File: config.mk
export PLATFORM = asap7
export DESIGN_NAME = vga_timing_rgb
export DESIGN_NICKNAME = d
export VERILOG_FILES = /design/src/rtl/vga_timing_rgb.sv
export SDC_FILE = /design/constraint.sdc
export NUM_CORES = 1
export LEC_CHECK = 0
export ABC_AREA = 1
export BUFFER_PORTS_ARGS = -buffer_cell BUFx4_ASAP7_75t_R
export CORE_ASPECT_RATIO = 0.9
export CORE_UTILIZATION = 49
export CORNER = TC
export DETAILED_ROUTE_END_ITERATION = 12
export PLACE_DENSITY_LB_ADDON = 0.25
export SLEW_MARGIN = 10
export SYNTH_ARGS = -nofsm -noshare
export SYNTH_HDL_FRONTEND = slang
export SYNTH_SLANG_ARGS = --single-unit
File: constraint.sdc
# times in ps, capacitances in fF
create_clock -name clk -period 290 [get_ports clk]
set_clock_uncertainty 5 [all_clocks]
set_input_delay 29 -clock clk [delete_from_list [all_inputs] [get_ports clk]]
set_output_delay 29 -clock clk [all_outputs]
set_load 1 [all_outputs]
File: src/rtl/vga_timing_rgb.sv
// vga_timing_rgb: 640x480@60 VGA raster timing generator with blanked,
// frame-synchronous colour output.
//
// Optional feature macro: VGA_TEST_PATTERN_EN
//   defined   -> test_mode selects 64-pixel-wide vertical colour bars (x[8:6])
//   undefined -> test_mode is ignored; rgb follows the frame-latched colour
//
// Ports:
//   clk          in   fabric clock (50 MHz)
//   rst          in   asynchronous active-low reset
//   en           in   timing enable; low holds raster at origin, blanked
//   color_in     in   requested colour {r,g,b}, sampled once per frame
//   test_mode    in   test pattern select (optional feature only)
//   hsync        out  horizontal sync (SYNC_POL level during pulse)
//   vsync        out  vertical sync (SYNC_POL level during pulse)
//   rgb          out  pixel colour, 000 outside the visible area
//   active       out  high during visible pixels
//   x, y         out  current pixel column / line
//   frame_start  out  one-clk pulse when outputs first show pixel (0,0)
module vga_timing_rgb #(
    parameter int unsigned H_ACTIVE = 640,
    parameter int unsigned H_FP     = 16,
    parameter int unsigned H_SYNC   = 96,
    parameter int unsigned H_BP     = 48,
    parameter int unsigned V_ACTIVE = 480,
    parameter int unsigned V_FP     = 10,
    parameter int unsigned V_SYNC   = 2,
    parameter int unsigned V_BP     = 33,
    parameter int unsigned CLK_DIV  = 2,
    parameter bit          SYNC_POL = 1'b0
) (
    input  logic       clk,
    input  logic       rst,
    input  logic       en,
    input  logic [2:0] color_in,
    input  logic       test_mode,
    output logic       hsync,
    output logic       vsync,
    output logic [2:0] rgb,
    output logic       active,
    output logic [9:0] x,
    output logic [9:0] y,
    output logic       frame_start
);

    localparam int unsigned H_TOTAL = H_ACTIVE + H_FP + H_SYNC + H_BP;
    localparam int unsigned V_TOTAL = V_ACTIVE + V_FP + V_SYNC + V_BP;
    localparam int unsigned DIV_W   = (CLK_DIV > 1) ? $clog2(CLK_DIV) : 1;

    localparam logic [9:0] H_ACT_L  = 10'(H_ACTIVE);
    localparam logic [9:0] HS_BEG   = 10'(H_ACTIVE + H_FP);
    localparam logic [9:0] HS_END   = 10'(H_ACTIVE + H_FP + H_SYNC);
    localparam logic [9:0] H_LAST   = 10'(H_TOTAL - 1);
    localparam logic [9:0] V_ACT_L  = 10'(V_ACTIVE);
    localparam logic [9:0] VS_BEG   = 10'(V_ACTIVE + V_FP);
    localparam logic [9:0] VS_END   = 10'(V_ACTIVE + V_FP + V_SYNC);
    localparam logic [9:0] V_LAST   = 10'(V_TOTAL - 1);
    localparam logic [DIV_W-1:0] DIV_LAST = DIV_W'(CLK_DIV - 1);

    logic [DIV_W-1:0] r_div;
    logic [9:0]       r_hc;
    logic [9:0]       r_vc;
    logic [2:0]       r_color;

    logic             r_hsync;
    logic             r_vsync;
    logic [2:0]       r_rgb;
    logic             r_active;
    logic [9:0]       r_x;
    logic [9:0]       r_y;
    logic             r_frame_start;

    logic             w_tick;
    logic             w_h_end;
    logic             w_v_end;
    logic [9:0]       w_hc_nxt;
    logic [9:0]       w_vc_nxt;
    logic             w_active;
    logic             w_hsync;
    logic             w_vsync;
    logic [2:0]       w_pix;
    logic [2:0]       w_rgb;

    // With CLK_DIV = 1 the divider stays at 0 == DIV_LAST, so the tick is constant.
    assign w_tick  = (r_div == DIV_LAST);
    assign w_h_end = (r_hc == H_LAST);
    assign w_v_end = (r_vc == V_LAST);

    // Raster advance and decode of the current (hc, vc) position
    always_comb begin
        w_hc_nxt = w_h_end ? 10'd0 : r_hc + 10'd1;
        w_vc_nxt = r_vc;
        if (w_h_end) begin
            w_vc_nxt = w_v_end ? 10'd0 : r_vc + 10'd1;
        end
        w_active = (r_hc < H_ACT_L) && (r_vc < V_ACT_L);
        w_hsync  = ((r_hc >= HS_BEG) && (r_hc < HS_END)) ? SYNC_POL : ~SYNC_POL;
        w_vsync  = ((r_vc >= VS_BEG) && (r_vc < VS_END)) ? SYNC_POL : ~SYNC_POL;
        w_rgb    = w_active ? w_pix : 3'b000;
    end

`ifdef VGA_TEST_PATTERN_EN
    // Vertical bars 64 pixels wide, repeating every 512 pixels.
    assign w_pix = test_mode ? r_hc[8:6] : r_color;
`else
    logic w_unused_test_mode;
    assign w_unused_test_mode = test_mode;
    assign w_pix = r_color;
`endif

    // Pixel divider and raster counters
    always_ff @(posedge clk or negedge rst) begin
        if (!rst) begin
            r_div <= '0;
            r_hc  <= 10'd0;
            r_vc  <= 10'd0;
        end else if (!en) begin
            r_div <= '0;
            r_hc  <= 10'd0;
            r_vc  <= 10'd0;
        end else if (w_tick) begin
            r_div <= '0;
            r_hc  <= w_hc_nxt;
            r_vc  <= w_vc_nxt;
        end else begin
            r_div <= r_div + DIV_W'(1);
        end
    end

    // Colour is captured on the last pixel of the frame so it changes only at (0,0).
    always_ff @(posedge clk or negedge rst) begin
        if (!rst) begin
            r_color <= 3'b000;
        end else if (en && w_tick && w_h_end && w_v_end) begin
            r_color <= color_in;
        end
    end

    // Output registers: hold between ticks, frame_start is a single-clk pulse
    always_ff @(posedge clk or negedge rst) begin
        if (!rst) begin
            r_hsync       <= ~SYNC_POL;
            r_vsync       <= ~SYNC_POL;
            r_rgb         <= 3'b000;
            r_active      <= 1'b0;
            r_x           <= 10'd0;
            r_y           <= 10'd0;
            r_frame_start <= 1'b0;
        end else if (!en) begin
            r_hsync       <= ~SYNC_POL;
            r_vsync       <= ~SYNC_POL;
            r_rgb         <= 3'b000;
            r_active      <= 1'b0;
            r_x           <= 10'd0;
            r_y           <= 10'd0;
            r_frame_start <= 1'b0;
        end else if (w_tick) begin
            r_hsync       <= w_hsync;
            r_vsync       <= w_vsync;
            r_rgb         <= w_rgb;
            r_active      <= w_active;
            r_x           <= r_hc;
            r_y           <= r_vc;
            r_frame_start <= (r_hc == 10'd0) && (r_vc == 10'd0);
        end else begin
            r_frame_start <= 1'b0;
        end
    end

    assign hsync       = r_hsync;
    assign vsync       = r_vsync;
    assign rgb         = r_rgb;
    assign active      = r_active;
    assign x           = r_x;
    assign y           = r_y;
    assign frame_start = r_frame_start;

endmodule

Yosys cells after proc, flatten, opt, wreduce, memory -nomap -nowiden
Index checks and enable logic that the tools add are counted.
- add/subtract/negate cells: 3
- $mul: 0
- divide/modulo/power cells: 0
- $lt $le $gt $ge: 6
- equality and inequality tests: 4
- shifts and indexed selects: 0
- muxes and demuxes: 26
- bitwise gates (word level): 0
- reduce and logical (&&, ||, !) cells: 10
- operators with widths (kind ; number):
    2-to-1 mux 10 bit ; 11
    adder 10 x 1 -> 10 bit (second input constant) ; 2
    equality test 10 bit (second input constant) ; 2
    zero test 10 bit ; 2
    < comparator 10 bit (second input constant) ; 2
    < comparator 10 x 9 -> 1 bit (second input constant) ; 2
    2-to-1 mux 1 bit ; 12
    greater-or-equal comparator 10 bit (second input constant) ; 1
    greater-or-equal comparator 10 x 9 -> 1 bit (second input constant) ; 1
    2-to-1 mux 3 bit ; 3
    logical AND 1 bit ; 7
    != test 2 x 1 -> 1 bit (second input constant) ; 2
    AND reduction 2 bit ; 1
    adder 1 bit (second input constant) ; 1
- bits in registers: 51
- bits in latches: 0
- bits in writable memories: 0
- bits in read-only memories: 0
- input bits: 7
- output and inout bits: 27
- logic and storage cells: 60
- memories kept: 0

Logic depth before layout (Yosys ltp)
Gate-level depths: netlist of the first run.
- depth in word-level cells: 5
- depth in mapped cells: 8
- mapped depth without buffers: 7

Worst setup path before layout of the first run
OpenSTA, ideal clock, no wires.
- kind: flip-flop to flip-flop
- start point: reg r_hc[3]
- end point: reg r_vc[3]
- setup time: 23.8 ps
- arrival time: 222.2 ps
- data required time: 261.2 ps
- setup slack: 39.0 ps
- cell stages (with the launch flop): 8
- buffers on the path: 1
- clock period less this slack: 251.0 ps
- path through: DFFASRHQNx1 NOR2x2 NAND3x2 OAI21x1 NAND2x2 BUFx6f NAND2x1 OAI21x1
- word-level cells in the longest chain between the ends: 3
- ends and longest elaborated chain (item ; line ; text):
    start: declaration ; 61 ; logic [9:0] r_hc;
    start signal: assignment ; 123 ; r_hc <= w_hc_nxt;
    equality test 10 bit ; 86 ; assign w_h_end = (r_hc == H_LAST);
    != test 2 x 1 -> 1 bit (no line) ; n/a ;
    AND reduction 2 bit (no line) ; n/a ;
    end signal: assignment ; 124 ; r_vc <= w_vc_nxt;
    end: declaration ; 62 ; logic [9:0] r_vc;
Every way passes these cells.
A chain may end at the register's enable or synchronous reset.

Final worst setup path of the first run
- start point: reg r_hc[1]
- end point: reg r_vc[1]
Same word-level chain as after synthesis.

==> results.sh, run 1 <==
export IMPL_status="completed"
export IMPL_worst_hold_path_type="input pin to flop"
export IMPL_yosys_warnings=1
export IMPL_drive_gt1_frac=0.233
export IMPL_relSlewSlack=0.584
export IMPL_ys_ff_latch=51
export IMPL_fin_nets=383
export IMPL_p_leak_nw=36.0
export IMPL_postCtsSetupRepairBufs=0
export IMPL_drc=0
export IMPL_die_y_um=10.6
export IMPL_grt_start_max_net_pins=32
export IMPL_clockBufferDepth=2
export IMPL_start_util=0.506
export IMPL_grt_pass1_vias=2522
export IMPL_clkPwrFrac=0.334
export IMPL_antennaDiodeCount=0
export IMPL_ant_nets=0
export IMPL_power_frac_seq=0.462
export IMPL_async_flop_share=1.00
export IMPL_n_fill_cell=440
export IMPL_p_per_area_nw_per_um2=6320
export IMPL_cts_tree="built"
export IMPL_period_needed_ps=273
export IMPL_cp_required_ps=326
export IMPL_tns_ps=0
export IMPL_htreeDepth=2
export IMPL_synth_top_area_share=0.477
export IMPL_p_int_w=0.000193
export IMPL_rsz0062_at_grt="false"
export IMPL_port_buffers=32
export IMPL_dr_pass1_iters=2
export IMPL_final_common_cell="INVx1"
export IMPL_row_count=31
export IMPL_yosysSeqAreaShare=0.477
export IMPL_worstSetupStartpointType="flop"
export IMPL_p_comb_frac=0.204
export IMPL_dp_final_hpwl_um=533
export IMPL_cts_root_buf="BUFx2"
export IMPL_power_switching_w=0.000118
export IMPL_mostFrequentLayoutCells="INVx1 (53), DFFASRHQNx1 (51), TIEHIx1 (51)"
export IMPL_max_freq_ghz=3.67
export IMPL_finalHoldWorstSlack_ps=3.63
export IMPL_worstPathMaxFanout=18
export IMPL_drt_iter0_drc=69
export IMPL_wl_per_cell_um=1.63
export IMPL_synth_area_leaders="DFFASRHQNx1 (48%), NAND2x1 (7.3%), OAI21x1 (6.3%)"
export IMPL_finalSetupViolCount=0
export IMPL_clkLatencyLatePin_ps=61
export IMPL_cp_end_kind="flop"
export IMPL_dominantRegCellSynth="DFFASRHQNx1"
export IMPL_cts_buffers_inserted=5
export IMPL_slew_viol_final=0
export IMPL_max_cap_violations=0
export IMPL_die_area_um2=123
export IMPL_netlist_instances=277
export IMPL_grt_usage=0.0757
export IMPL_drt_total_wl_um=716
export IMPL_grt_pass1_wl_mm=1.22
export IMPL_irDropWorstVdd_mv=1.92
export IMPL_die_w_um=11.6
export IMPL_synth_area_leader_cell="DFFASRHQNx1"
export IMPL_clk_pin_slew_ps=52
export IMPL_worst_pin_slew_ps=133
export IMPL_critPathArrivalTime_ps=309
export IMPL_vias=2707
export IMPL_setup_worst_path_class="flop to flop"
export IMPL_coreArea_um2=80.0
export IMPL_overflow=0
export IMPL_hold_violations=0
export IMPL_syn_to_final_growth_pct=21.1
export IMPL_netlist_area_um2=40.5
export IMPL_synth_area_per_cell_um2=0.146
export IMPL_vias_per_cell=6.17
export IMPL_synth_distinct_cells=33
export IMPL_pin_count=34
export IMPL_swShare=0.379
export IMPL_gp_congestion=0.539
export IMPL_clock_sinks=51
export IMPL_finalCritPeriodShare=0.940
-- critical path, stage by stage, from the launching register on --
cell and delay [ps]:
DFFASRHQNx1 84, NOR2x2 29, NAND3x2 15, OAI21x1 24, NAND2x2 43, BUFx3 39, OAI21x1 13
-- cell type report --
class	count	area, um^2	share of cell area
clock inverters	2	0.190	0.00386
tie cells	51	2.23	0.0455
well taps	62	1.81	0.0369
inverters	55	2.43	0.0496
clock buffers	6	0.539	0.0110
repair buffers	52	4.96	0.101
flip-flops and latches	51	19.3	0.394
multi-input cells	160	17.6	0.358
-- kinds of logic (layout without fill, tap and decap cells) --
| kind of cell | Yosys count | in the layout | synth area share |
|---|---|---|---|
| and+or+nand+nor | 94 | 94 | 0.237 |
| buffers and inverters | 65 | 115 | 0.0885 |
| other | 1 | 51 | 0.00108 |
| DFF | 51 | 51 | 0.477 |
| xor gates and xnor gates | 3 | 3 | 0.0119 |
| AOI/OAI and AO/OA | 63 | 63 | 0.185 |
-- power groups by stage --
stage                     Clock (W)  Combinational [W]  Sequential (W)
after global routing       0.000110          0.0000675        0.000144
after CTS                  0.000105          0.0000634        0.000143
final                      0.000103          0.0000633        0.000143
after detailed placement          0          0.0000612        0.000149
after floorplan                   0          0.0000481        0.000147
after global placement            0          0.0000609        0.000148
-- path summary, 6_finish.rpt --
check,end,slack (ps),from,depth (start not counted)
worst max-delay path,r_vc[1],17,r_hc[1],6
min in group asynchronous,r_color[2],13,rst,4
worst max register to register,r_vc[1],17,r_hc[1],6
max in group asynchronous,r_hc[8],168,rst,5
worst min register to register,rgb[1],49,r_color[1],1
worst min-delay path,r_color[0],4,color_in[0],4
-- through the flow --
stage	std cells	area [um^2]	setup slack (ps)	util	total power [W]
after detailed placement	423	47.7	22.4	0.597	0.000210
final	439	49.0	17.4	0.613	0.000310
after global placement	423	47.7	25.0	0.597	0.000209
after CTS	439	49.0	14.5	0.613	0.000311
after global routing	439	49.0	4.10	0.613	0.000321
after floorplan	327	42.7	39.0	-	0.000195
-- flip-flops by register name, summed over array words and instances, names as in the netlist --
name / count
rgb: 3
x: 10
hsync: 1
frame_start: 1
r_vc: 10
active: 1
y: 10
r_hc: 10
r_color: 3
r_div: 1
vsync: 1
-- synthesized netlist by cell type (all sizes together) (6+ instances only) --
master / number
INV: 55
DFFASRHQN: 51
NAND2: 37
NOR2: 23
OAI21: 22
AO22: 18
BUF: 10
AND3: 9
OR3: 7
AO21: 6
-- timing repair --
item / 4_1_cts / 5_1_grt
endpoints found under the hold margin: 56 / 0
hold buffers: 8 / 0
resized for setup: 0 / 0
-- per-layer routing --
layer	routed length, um	track usage	vias up
M2	292	0.187	1497
M1	-	-	1035
M3	334	0.146	154
M6	0	0	0
M7	0	0	-
M4	74	0.0204	21
M5	15	0.0162	0
(Power assumes the default switching activity.)
==> inputs of run 2 (changes only) <==
--- a/config.mk
+++ b/config.mk
@@ -10,8 +10,9 @@
 export CORE_ASPECT_RATIO = 0.9
 export CORE_UTILIZATION = 49
 export CORNER = TC
+export CTS_BUF_LIST = BUFx16f_ASAP7_75t_R
 export DETAILED_ROUTE_END_ITERATION = 12
-export PLACE_DENSITY_LB_ADDON = 0.25
+export PLACE_DENSITY = 0.7
 export SLEW_MARGIN = 10
 export SYNTH_ARGS = -nofsm -noshare
 export SYNTH_HDL_FRONTEND = slang
==> results.sh, run 2 (synthesized netlist as in run 1, its figures left out) <==
export IMPL_status="finished with violations"
export IMPL_violations="hold timing"
export IMPL_worstPathMaxFanout=19
export IMPL_finalSetupViolCount=0
export IMPL_fin_util=0.616
export IMPL_drc=0
export IMPL_drt_iter0_drc=127
export IMPL_finalCritPeriodShare=0.946
export IMPL_final_common_cell="INVx1"
export IMPL_stdcell_area_um2=49.3
export IMPL_slew_viol_final=0
export IMPL_cts_tree="built"
export IMPL_cp_common_cell="OAI21x1"
export IMPL_cts_repair_resized=0
export IMPL_worst_pin_slew_ps=151
export IMPL_die_y_um=10.6
export IMPL_timing_critical_path_buf_inv=0
export IMPL_drt_total_wl_um=705
export IMPL_mostFrequentLayoutCells="INVx1 (53), DFFASRHQNx1 (51), TIEHIx1 (51)"
export IMPL_crit_chain="NOR2x2 > NAND3x2 > OAI21x1 > NAND2x2 > NAND2x1 > OAI21x1"
export IMPL_start_util=0.506
export IMPL_critPathArrivalTime_ps=288
export IMPL_dr_pass1_iters=2
export IMPL_max_cap_violations=0
export IMPL_postCtsSetupRepairBufs=0
export IMPL_tns_ps=0
export IMPL_die_w_um=11.6
export IMPL_regArea_um2=19.3
export IMPL_grt_pass1_wl_mm=1.17
export IMPL_cpPeakStageDelay_ps=74
export IMPL_coreArea_um2=80.0
export IMPL_irDropWorstVdd_mv=3.61
export IMPL_n_fill_cell=424
export IMPL_ant_nets=0
export IMPL_die_area_um2=123
export IMPL_grt_start_max_net_pins=52
export IMPL_drive_gt1_frac=0.210
export IMPL_grt_usage=0.0738
export IMPL_multiInputGateArea_um2=17.6
export IMPL_post_place_cells=420
export IMPL_hold_violations=3
export IMPL_setup_worst_path_class="flop to flop"
export IMPL_cp_required_ps=303
export IMPL_clkLatencyLatePin_ps=42
export IMPL_worst_hold_path_type="input pin to async pin"
export IMPL_grt_pass1_vias=2457
export IMPL_clk_pin_slew_ps=13
export IMPL_fin_nets=372
export IMPL_overflow=0
export IMPL_p_leak_nw=36.7
export IMPL_finalHoldWorstSlack_ps=-1.97
export IMPL_p_per_area_nw_per_um2=8270
export IMPL_clock_sinks=51
export IMPL_port_buffers=32
export IMPL_gp_congestion=0.544
export IMPL_cts_buffers_inserted=5
export IMPL_placed_area_um2=47.5
export IMPL_vias_per_cell=6.28
export IMPL_worstSetupStartpointType="flop"
export IMPL_max_freq_ghz=3.64
export IMPL_crit_slowest_cell="DFFASRHQNx1"
export IMPL_wl_per_cell_um=1.65
export IMPL_rsz0062_at_grt="false"
export IMPL_row_count=31
export IMPL_cp_end_kind="flop"
export IMPL_antennaDiodeCount=0
export IMPL_clockBufferDepth=2
export IMPL_cts_root_buf="BUFx16f"
export IMPL_htreeDepth=2
export IMPL_vias=2689
export IMPL_syn_to_final_growth_pct=21.6
export IMPL_dp_final_hpwl_um=522
export IMPL_instances_no_fill=428
export IMPL_period_needed_ps=274
export IMPL_relSlewSlack=0.529
export IMPL_cpLargestDelayFamily="simple AND/OR/NAND/NOR gates"
export IMPL_pin_count=34
export IMPL_hold_buffers=0
[run 2: layer usage]
layer  global-route usage  routed length [um]  vias to the layer above
M1                      -                   -                     1013
M2                  0.184                 295                     1513
M3                  0.139                 334                      142
M4                 0.0211                  60                       21
M5                 0.0172                  15                        0
M6                      0                   0                        0
M7                      0                   0                        -
[run 2: cell type report]
cell class,instances,area share
Clock buffer,5,0.0326
Clock inverter,3,0.00385
Inverter,55,0.0494
Multi-Input combinational cell,160,0.356
Sequential cell,51,0.392
Tap cell,62,0.0367
Tie cell,51,0.0453
Timing Repair Buffer,41,0.0835
[run 2: report_power, final]
group          switching, W  total (W)  internal [W]  leakage, nW
Clock             0.0000786   0.000201      0.000122         2.74
Combinational     0.0000400  0.0000613     0.0000212         26.3
Sequential       0.00000661   0.000145      0.000139         7.73
Total              0.000125   0.000408      0.000282         36.7
[run 2: final timing paths]
kind | slack [ps] | endpoint | cells after the start | from
worst min register to register | 51 | rgb[2] | 1 | r_color[2]
worst max-delay path | 16 | r_vc[3] | 6 | r_hc[2]
min in group clk | 15 | r_color[2] | 3 | color_in[2]
worst max register to register | 16 | r_vc[3] | 6 | r_hc[2]
worst min-delay path | -2 | rgb[1] | 1 | rst
max in group asynchronous | 203 | vsync | 1 | rst
[run 2: worst register-to-register path, stage by stage (launching register included)]
cell and delay (ps):
DFFASRHQNx1 74, NOR2x2 32, NAND3x2 24, OAI21x1 20, NAND2x2 58, NAND2x1 26, OAI21x1 12
[run 2: stage by stage]
stage / worst slack (ps) / hold WS [ps] / total power [W]
floorplan: 39.0 / -2.67 / 0.000195
global placement: 18.0 / 51.0 / 0.000209
detailed placement: 15.3 / 51.8 / 0.000210
CTS: 15.7 / 8.19 / 0.000410
global route: 3.43 / 8.66 / 0.000421
finish: 15.5 / -1.97 / 0.000408
